**src/rtl/inverse_ej4.sv**
```systemverilog
// Inverse (equalising) filter for the improved_ej4 IIR: recovers X from the filtered
// stream Y one valid sample at a time, with output clamping and a sticky sat flag.
module inverse_ej4 #(
   parameter int NBinput  = 8,
   parameter int NBoutput = 8,
   parameter int b1       = -1,
   parameter int b2       = 1,
   parameter int b3       = 1,
   parameter int A1_SH    = 2,
   parameter int A2_SH    = 4
) (
   input  logic                       clk,
   input  logic                       rst_n,
   input  logic                       clr,
   input  logic                       in_valid,
   input  logic signed [NBinput-1:0]  Y,
   output logic                       out_valid,
   output logic signed [NBoutput-1:0] X,
   output logic                       sat
);

   localparam int ACC = ((NBinput > NBoutput) ? NBinput : NBoutput) + 4;
   localparam logic signed [ACC-1:0] XMAX = ACC'((2 ** (NBoutput - 1)) - 1);
   localparam logic signed [ACC-1:0] XMIN = ACC'(-(2 ** (NBoutput - 1)));

   logic signed [NBinput-1:0]  yh_q [2];
   logic signed [NBinput-1:0]  yh_d [2];
   logic signed [NBoutput-1:0] xh_q [3];
   logic signed [NBoutput-1:0] xh_d [3];
   logic                       out_valid_q, out_valid_d;
   logic                       sat_q, sat_d;

   logic signed [ACC-1:0] y0e, y1e, y2e, x1e, x2e, x3e, sum;
   logic                  hi, lo;
   logic signed [NBoutput-1:0] xn;

   always_comb begin
      y0e = {{(ACC-NBinput){Y[NBinput-1]}}, Y};
      y1e = {{(ACC-NBinput){yh_q[0][NBinput-1]}}, yh_q[0]};
      y2e = {{(ACC-NBinput){yh_q[1][NBinput-1]}}, yh_q[1]};
      x1e = {{(ACC-NBoutput){xh_q[0][NBoutput-1]}}, xh_q[0]};
      x2e = {{(ACC-NBoutput){xh_q[1][NBoutput-1]}}, xh_q[1]};
      x3e = {{(ACC-NBoutput){xh_q[2][NBoutput-1]}}, xh_q[2]};

      // b taps are +/-1: subtracting b*x is an add or a subtract of x
      sum = y0e - (y1e >>> A1_SH) - (y2e >>> A2_SH);
      sum = (b1 == 1) ? (sum - x1e) : (sum + x1e);
      sum = (b2 == 1) ? (sum - x2e) : (sum + x2e);
      sum = (b3 == 1) ? (sum - x3e) : (sum + x3e);

      hi = (sum > XMAX);
      lo = (sum < XMIN);
      if (hi)      xn = XMAX[NBoutput-1:0];
      else if (lo) xn = XMIN[NBoutput-1:0];
      else         xn = sum[NBoutput-1:0];
   end

   always_comb begin
      yh_d        = yh_q;
      xh_d        = xh_q;
      sat_d       = sat_q;
      out_valid_d = 1'b0;
      if (clr) begin
         yh_d  = '{default: '0};
         xh_d  = '{default: '0};
         sat_d = 1'b0;
      end else if (in_valid) begin
         yh_d[1]     = yh_q[0];
         yh_d[0]     = Y;
         xh_d[2]     = xh_q[1];
         xh_d[1]     = xh_q[0];
         xh_d[0]     = xn;
         sat_d       = sat_q | hi | lo;
         out_valid_d = 1'b1;
      end
   end

   always_ff @(posedge clk or negedge rst_n) begin
      if (!rst_n) begin
         yh_q        <= '{default: '0};
         xh_q        <= '{default: '0};
         sat_q       <= 1'b0;
         out_valid_q <= 1'b0;
      end else begin
         yh_q        <= yh_d;
         xh_q        <= xh_d;
         sat_q       <= sat_d;
         out_valid_q <= out_valid_d;
      end
   end

   // newest X history entry doubles as the output register
   assign X         = xh_q[0];
   assign out_valid = out_valid_q;
   assign sat       = sat_q;

endmodule
```
**config.mk**
```make
export PLATFORM = asap7
export DESIGN_NAME = inverse_ej4
export DESIGN_NICKNAME = d
export VERILOG_FILES = /design/src/rtl/inverse_ej4.sv
export SDC_FILE = /design/constraint.sdc
export NUM_CORES = 1
export LEC_CHECK = 0
export BUFFER_PORTS_ARGS = -buffer_cell BUFx2_ASAP7_75t_R
export CAP_MARGIN = 0
export CELL_PAD_IN_SITES_DETAIL_PLACEMENT = 1
export CELL_PAD_IN_SITES_GLOBAL_PLACEMENT = 1
export CORE_ASPECT_RATIO = 0.6
export CORE_MARGIN = 1.5
export CORE_UTILIZATION = 45
export CORNER = TC
export CTS_BUF_LIST = BUFx2_ASAP7_75t_R
export DETAILED_ROUTE_END_ITERATION = 7
export PLACE_DENSITY_LB_ADDON = 0.1
export SLEW_MARGIN = 30
export SYNTH_ARGS = -nofsm -noshare
export SYNTH_HDL_FRONTEND = slang
export SYNTH_SLANG_ARGS = --single-unit
```
**constraint.sdc**
```tcl
# times in ps, capacitances in fF
create_clock -name clk -period 600 [get_ports clk]
set_input_delay 60 -clock clk [delete_from_list [all_inputs] [get_ports clk]]
set_output_delay 60 -clock clk [all_outputs]
set_load 0.5 [all_outputs]
```
### Yosys cells after proc, flatten, opt, wreduce, memory -nomap -nowiden

Cells that the tools add are included.

| word-level totals | value |
|---|---|
| bits of input ports | 12 |
| bits in registers | 42 |

| cells by class | value |
|---|---|
| bitwise logic cells | 2 |
| reduce and logical (&&, ||, !) cells | 1 |
| order comparisons | 2 |
| add/sub/neg operators | 5 |
| muxes and demuxes | 10 |

Operators with widths:

| operator | number |
|---|---|
| 2-to-1 mux 24 bit | 2 |
| 2-to-1 mux 16 bit | 2 |
| 2-to-1 mux 8 bit | 2 |
| > comparator 12 x 8 -> 1 bit (second input constant) | 1 |
| less-than comparator 12 x 8 -> 1 bit (second input constant) | 1 |
| subtractor 11 x 8 -> 12 bit | 1 |
| subtractor 12 x 8 -> 12 bit | 1 |
| adder 10 x 8 -> 11 bit | 1 |
| subtractor 9 x 4 -> 10 bit | 1 |
| subtractor 8 x 6 -> 9 bit | 1 |
| 2-to-1 mux 1 bit | 4 |
| bitwise OR 1 bit | 2 |
| nonzero test 2 bit | 1 |

### Logic depth before layout (Yosys ltp)

| logic depth | value |
|---|---|
| depth after elaboration | 10 |
| mapped depth | 15 |
| gate-level depth less buffers | 15 |

### Worst setup path before layout

OpenSTA, ideal clock, no wires.

| path | value |
|---|---|
| path kind | flip-flop to flip-flop |
| start | reg yh_q, in the netlist y2e[7] |
| end | reg xh_q, in the netlist X[6] |
| stages on the path, launching flop included | 13 |
| setup time | 20.6 ps |
| clock period less this slack | 659.7 ps |
| arrival | 639.1 ps |
| slack | -59.7 ps |
| path through | DFFASRHQNx1 -> INVx1 -> FAx1 -> INVx1 -> FAx1 -> FAx1 -> XOR2x2 -> AND4x1 -> INVx1 -> OA221x2 -> XOR2x2 -> AO32x1 -> AO221x2 |

| between the ends | value |
|---|---|
| word-level cells in the longest chain between the ends | 9 |
| elaborated cells between the ends (all ways) | 10 |

RTL lines:

| element | line | text |
|---|---|---|
| start: declaration | 26 | `logic signed [NBinput-1:0] yh_q [2];` |
| start signal: assignment | 85 | `yh_q <= yh_d;` |
| subtractor 9 x 4 -> 10 bit * | 46 | `sum = y0e - (y1e >>> A1_SH) - (y2e >>> A2_SH);` |
| adder 10 x 8 -> 11 bit * | 47 | `sum = (b1 == 1) ? (sum - x1e) : (sum + x1e);` |
| subtractor 11 x 8 -> 12 bit * | 48 | `sum = (b2 == 1) ? (sum - x2e) : (sum + x2e);` |
| subtractor 12 x 8 -> 12 bit * | 49 | `sum = (b3 == 1) ? (sum - x3e) : (sum + x3e);` |
| less-than comparator 12 x 8 -> 1 bit | 52 | `lo = (sum < XMIN);` |
| 2-to-1 mux 8 bit | 54 | `else if (lo) xn = XMIN[NBoutput-1:0];` |
| 2-to-1 mux 8 bit * | 53 | `if (hi) xn = XMAX[NBoutput-1:0];` |
| 2-to-1 mux 24 bit * | 67 | `end else if (in_valid) begin` |
| 2-to-1 mux 24 bit * | 63 | `if (clr) begin` |
| end signal: assignment | 86 | `xh_q <= xh_d;` |
| end: declaration | 28 | `logic signed [NBoutput-1:0] xh_q [3];` |

Mark *: on every way between the ends. The rest lies on a longest branch, timed or not. The select of a mux whose other input is x is not followed.
A chain may end at the register's enable or synchronous reset.

### Worst setup path in the final report

| path | value |
|---|---|
| start | reg yh_q, in the netlist y1e[3] |
| end | reg xh_q, in the netlist X[6] |

| between the ends | value |
|---|---|
| word-level cells in the longest chain between the ends | 10 |
| elaborated cells between the ends (all ways) | 11 |

RTL lines:

| element | line |
|---|---|
| subtractor 8 x 6 -> 9 bit * | 46 |
| subtractor 9 x 4 -> 10 bit * | 46 |
| adder 10 x 8 -> 11 bit * | 47 |
| subtractor 11 x 8 -> 12 bit * | 48 |
| subtractor 12 x 8 -> 12 bit * | 49 |
| less-than comparator 12 x 8 -> 1 bit | 52 |
| 2-to-1 mux 8 bit | 54 |
| 2-to-1 mux 8 bit * | 53 |
| 2-to-1 mux 24 bit * | 67 |
| 2-to-1 mux 24 bit * | 63 |

Marked as above.

==> impl.org <==
** Outcome
- The run finished, with violations left.
- The final reports fail on negative setup slack.

** Yosys
- In the synthesized netlist, the number of instances is 284.
- Summed over all instances, the cell type with the most area after synthesis is DFFASRHQNx1.
- Share of synthesized registers carrying an async set or reset :: 100%
- The top cell type by area accounts for 33.3% of the synthesized area.
- Yosys Warn Count :: 1
- Most used flip-flop cell after synthesis :: DFFASRHQNx1
- Most repeated cell in the gate-level netlist after synthesis :: INVx1
- Synthesis inferred 36 register bits.
- Top cells by area, synth :: DFFASRHQNx1, FAx1, OA211x2
- Mean instance size in the synthesized netlist :: 0.144 um^2
- Fraction of the yosys area taken by sequential cells :: between 30% and 40%
- Number of different library cells in the post-synthesis netlist :: 35
- Top post-synthesis cells by count :: INVx1, DFFASRHQNx1, NAND2x1
- The synthesized netlist occupies a cell area of between 40 and 50 um^2.

** STA
- Once routing completed, OpenROAD measured the worst setup slack at -17.5 ps.
- RSZ-0062 raised after global routing :: yes
- For the pin with the worst max-slew slack, the measured transition is approximately 180 ps.
- Setup violations remaining at the end of the flow were counted as 8.
- Based on the critical path, the design can be clocked at up to 1.62 GHz.
- Post-route minimum period :: slightly above 600 ps
- Final Skew :: 5.66 ps
- The worst path uses 103% of the clock period.
- The tightest hold path in the finished design has a slack of 31.8 ps.
- Rel. slew slack :: 45.0%
- The max-slew violation count was 0.
- The number of hold-slack violations in the final timing report is 0.

** Drt
- For this run, design rule violations remaining after detail routing come to 0.
- Post-route ant nets :: 0
- After detailed routing, the number of vias per cell comes to between 6 and 7.
- After detailed routing, the average wire length per cell comes to 2.03 um.
- Drt first-iter violations :: between 100 and 150
- The first TritonRoute pass finished after 2 iterations.
- The final layout contains routed wiring with a total length of between 800 and 900 um.
- Vias :: about 3000

** Global route
- After global routing the overflow that remains totals 0.
- Number of global-route vias before repair :: between 2000 and 3000
- Entering global routing, the biggest net connects 37 pins.
- In the global route stage, overall resource usage came out at between 7 and 8%.
- The first global-routing pass estimated roughly 1400 um of wire.

** Floorplan
- Once the floorplan was initialized, standard cells occupied approximately 47% of the core.
- The initialized floorplan defines 26 standard-cell rows.
- The floorplan step set the die height to 10.4 um.
- I/O pin count :: 22
- Die Area :: approximately 160 um^2
- From left edge to right edge, the die measures 15.3 um.
- Core region area :: about 86 um^2

** Critical path
- Critical path capture point type :: flip-flop
- Reg2reg start :: y1e[3]
- In this run the critical register-to-register path is captured at X[6].
- The worst setup path is launched from a flip-flop.
- Max FO, Critical Path :: 7
- Crit path kind :: reg2reg
- For the worst flop-to-flop path, the logic depth is 12.
- Following the worst setup path forward leads to its endpoint at X[6].
- Required time of the critical path :: around 640 ps
- The worst register-to-register path has a setup slack of -18 ps.
- Data on the critical path arrives at its endpoint at between 600 and 700 ps.
- Critical path launch point :: y1e[3]

** Power and ir drop
- The worst-case IR drop observed on VDD is 6670 uV.
- Reported leakage power :: ~32 nW
- Power density cells :: 15500 nW/um^2
- Summing internal, switching and leakage power gives 770 uW.

** Layout
- Antenna diode count :: 0
- Growth of design area from synthesis to finish :: 20.8%
- With fillers left out, the area of the finished cells amounts to a little under 50 um^2.
- Of the cells placed in the final design, the portion with a size suffix greater than 1 is 45.1%.
- The final layout contains roughly 430 nets.

** Clock tree
- The root buffer cell chosen for the clock tree is BUFx2.
- Clock tree from TritonCTS :: done
- Clock tree synthesis found a total of 36 sinks.
- Number of hold-repair buffers added at the cts stage :: 0
- After clock tree synthesis, the clock-pin slew on the worst setup and hold paths is ~36 ps.
- Total number of H-tree levels :: 2
- Largest buffer count on any clock path :: 2
- Counting the buffers created by CTS gives 5.
- Worst skew pair latency :: approximately 54 ps

** Place
- Weighted congestion reported at the end of routability-driven placement :: ~0.55
- Before CTS, the worst setup slack after placement is -51.0 ps.
- The placed instances occupy a cell area of roughly 48 um^2.
- Once detailed placement completed, the half-perimeter wirelength came to ~710 um.
- # port buffers :: 21

** Flow run
- Max-Cap Viols :: 0

** Hold path
- Class of the worst hold path :: in2async
==> how the worst min path moves through the flow <==
stage,startpoint,endpoint,cells past startpoint,slack [ps]
2_1_floorplan,rst_n,X[0],0,39
3_3_place_gp,sat,sat,2,81
3_5_place_dp,sat,sat,2,82
4_1_cts,Y[2],y1e[2],2,33
5_1_grt,Y[2],y1e[2],2,32
6_report,rst_n,x3e[3],1,32
==> layer usage <==
metal,routed length (um),global-route usage [%]
M2,411,20.2
M3,368,11.5
M4,86,1.25
M5,20,1.55
M6,0,0
M7,0,0
==> logic make-up after synthesis <==
logic type	after synthesis	synth area share (%)
buffers and inverters	68	8.39
AND/OR/NAND/NOR	62	14.0
AO/OA/AOI/OAI	56	17.6
adder cells (fa/ha/maj)	37	17.2
flip-flops	36	33.3
XOR/XNOR	24	9.49
other	1	0.107
==> registers in the layout, indices dropped and copies added, names as in the netlist <==
register	cells
X	8
y2e	4
out_valid	1
y1e	6
x3e	8
sat	1
x2e	8
==> metrics by stage <==
step	TNS, ps	std cells	util [%]
after floorplan	-255	319	-
after global placement	-305	418	55.4
after detailed placement	-379	418	55.4
after CTS	-95.9	435	57.0
after global routing	-312	438	57.3
final	-127	438	57.3
==> cell type report <==
| cell class | instances | area, um^2 |
|---|---|---|
| well taps | 52 | 1.52 |
| clock inverters | 1 | 0.0583 |
| clock buffers | 6 | 0.437 |
| repair buffers | 70 | 5.82 |
| inverters | 58 | 2.62 |
| flip-flops and latches | 36 | 13.6 |
| multi-input cells | 179 | 23.9 |
| tie cells | 36 | 1.57 |
| fillers | 617 | 36.9 |
==> cells in the final DEF (no fill, tap or decap), types with 2 or more instances in the layout <==
| cell | count |
|---|---|
| AND2x2 | 9 |
| AND3x1 | 4 |
| AND4x1 | 3 |
| AO21x1 | 4 |
| AO221x2 | 8 |
| AOI21x1 | 2 |
| BUFx2 | 27 |
| BUFx3 | 49 |
| DFFASRHQNx1 | 36 |
| FAx1 | 30 |
| INVx1 | 52 |
| INVx2 | 7 |
| MAJx2 | 7 |
| NAND2x1 | 31 |
| NOR2x1 | 4 |
| OA211x2 | 28 |
| OA21x2 | 4 |
| OA31x2 | 2 |
| OAI21x1 | 3 |
| OR2x2 | 3 |
| OR4x1 | 2 |
| OR4x2 | 2 |
| TIEHIx1 | 36 |
| XNOR2x1 | 2 |
| XNOR2x2 | 13 |
| XOR2x2 | 9 |
==> critical path, cell delays in order, from the launching register on <==
cell and delay (ps):
DFFASRHQNx1 75, FAx1 85, FAx1 85, FAx1 68, AO21x1 33, INVx1 14
FAx1 25, MAJx2 35, MAJx2 33, OA211x2 36, XOR2x2 35, AO32x2 39
AO221x2 36
==> where the power goes <==
group | internal [mW] | switching, mW
Clock | 0.0106 | 0.0237
Combinational | 0.374 | 0.287
Sequential | 0.0669 | 0.00755
==> repair_timing <==
action	4_1_cts	5_1_grt
gates resized for setup	2	0
pin swaps	15	3
endpoints found under the hold margin	0	0
endpoints found under the setup margin	9	9
setup buffers	10	3
(Power assumes the default switching activity.)
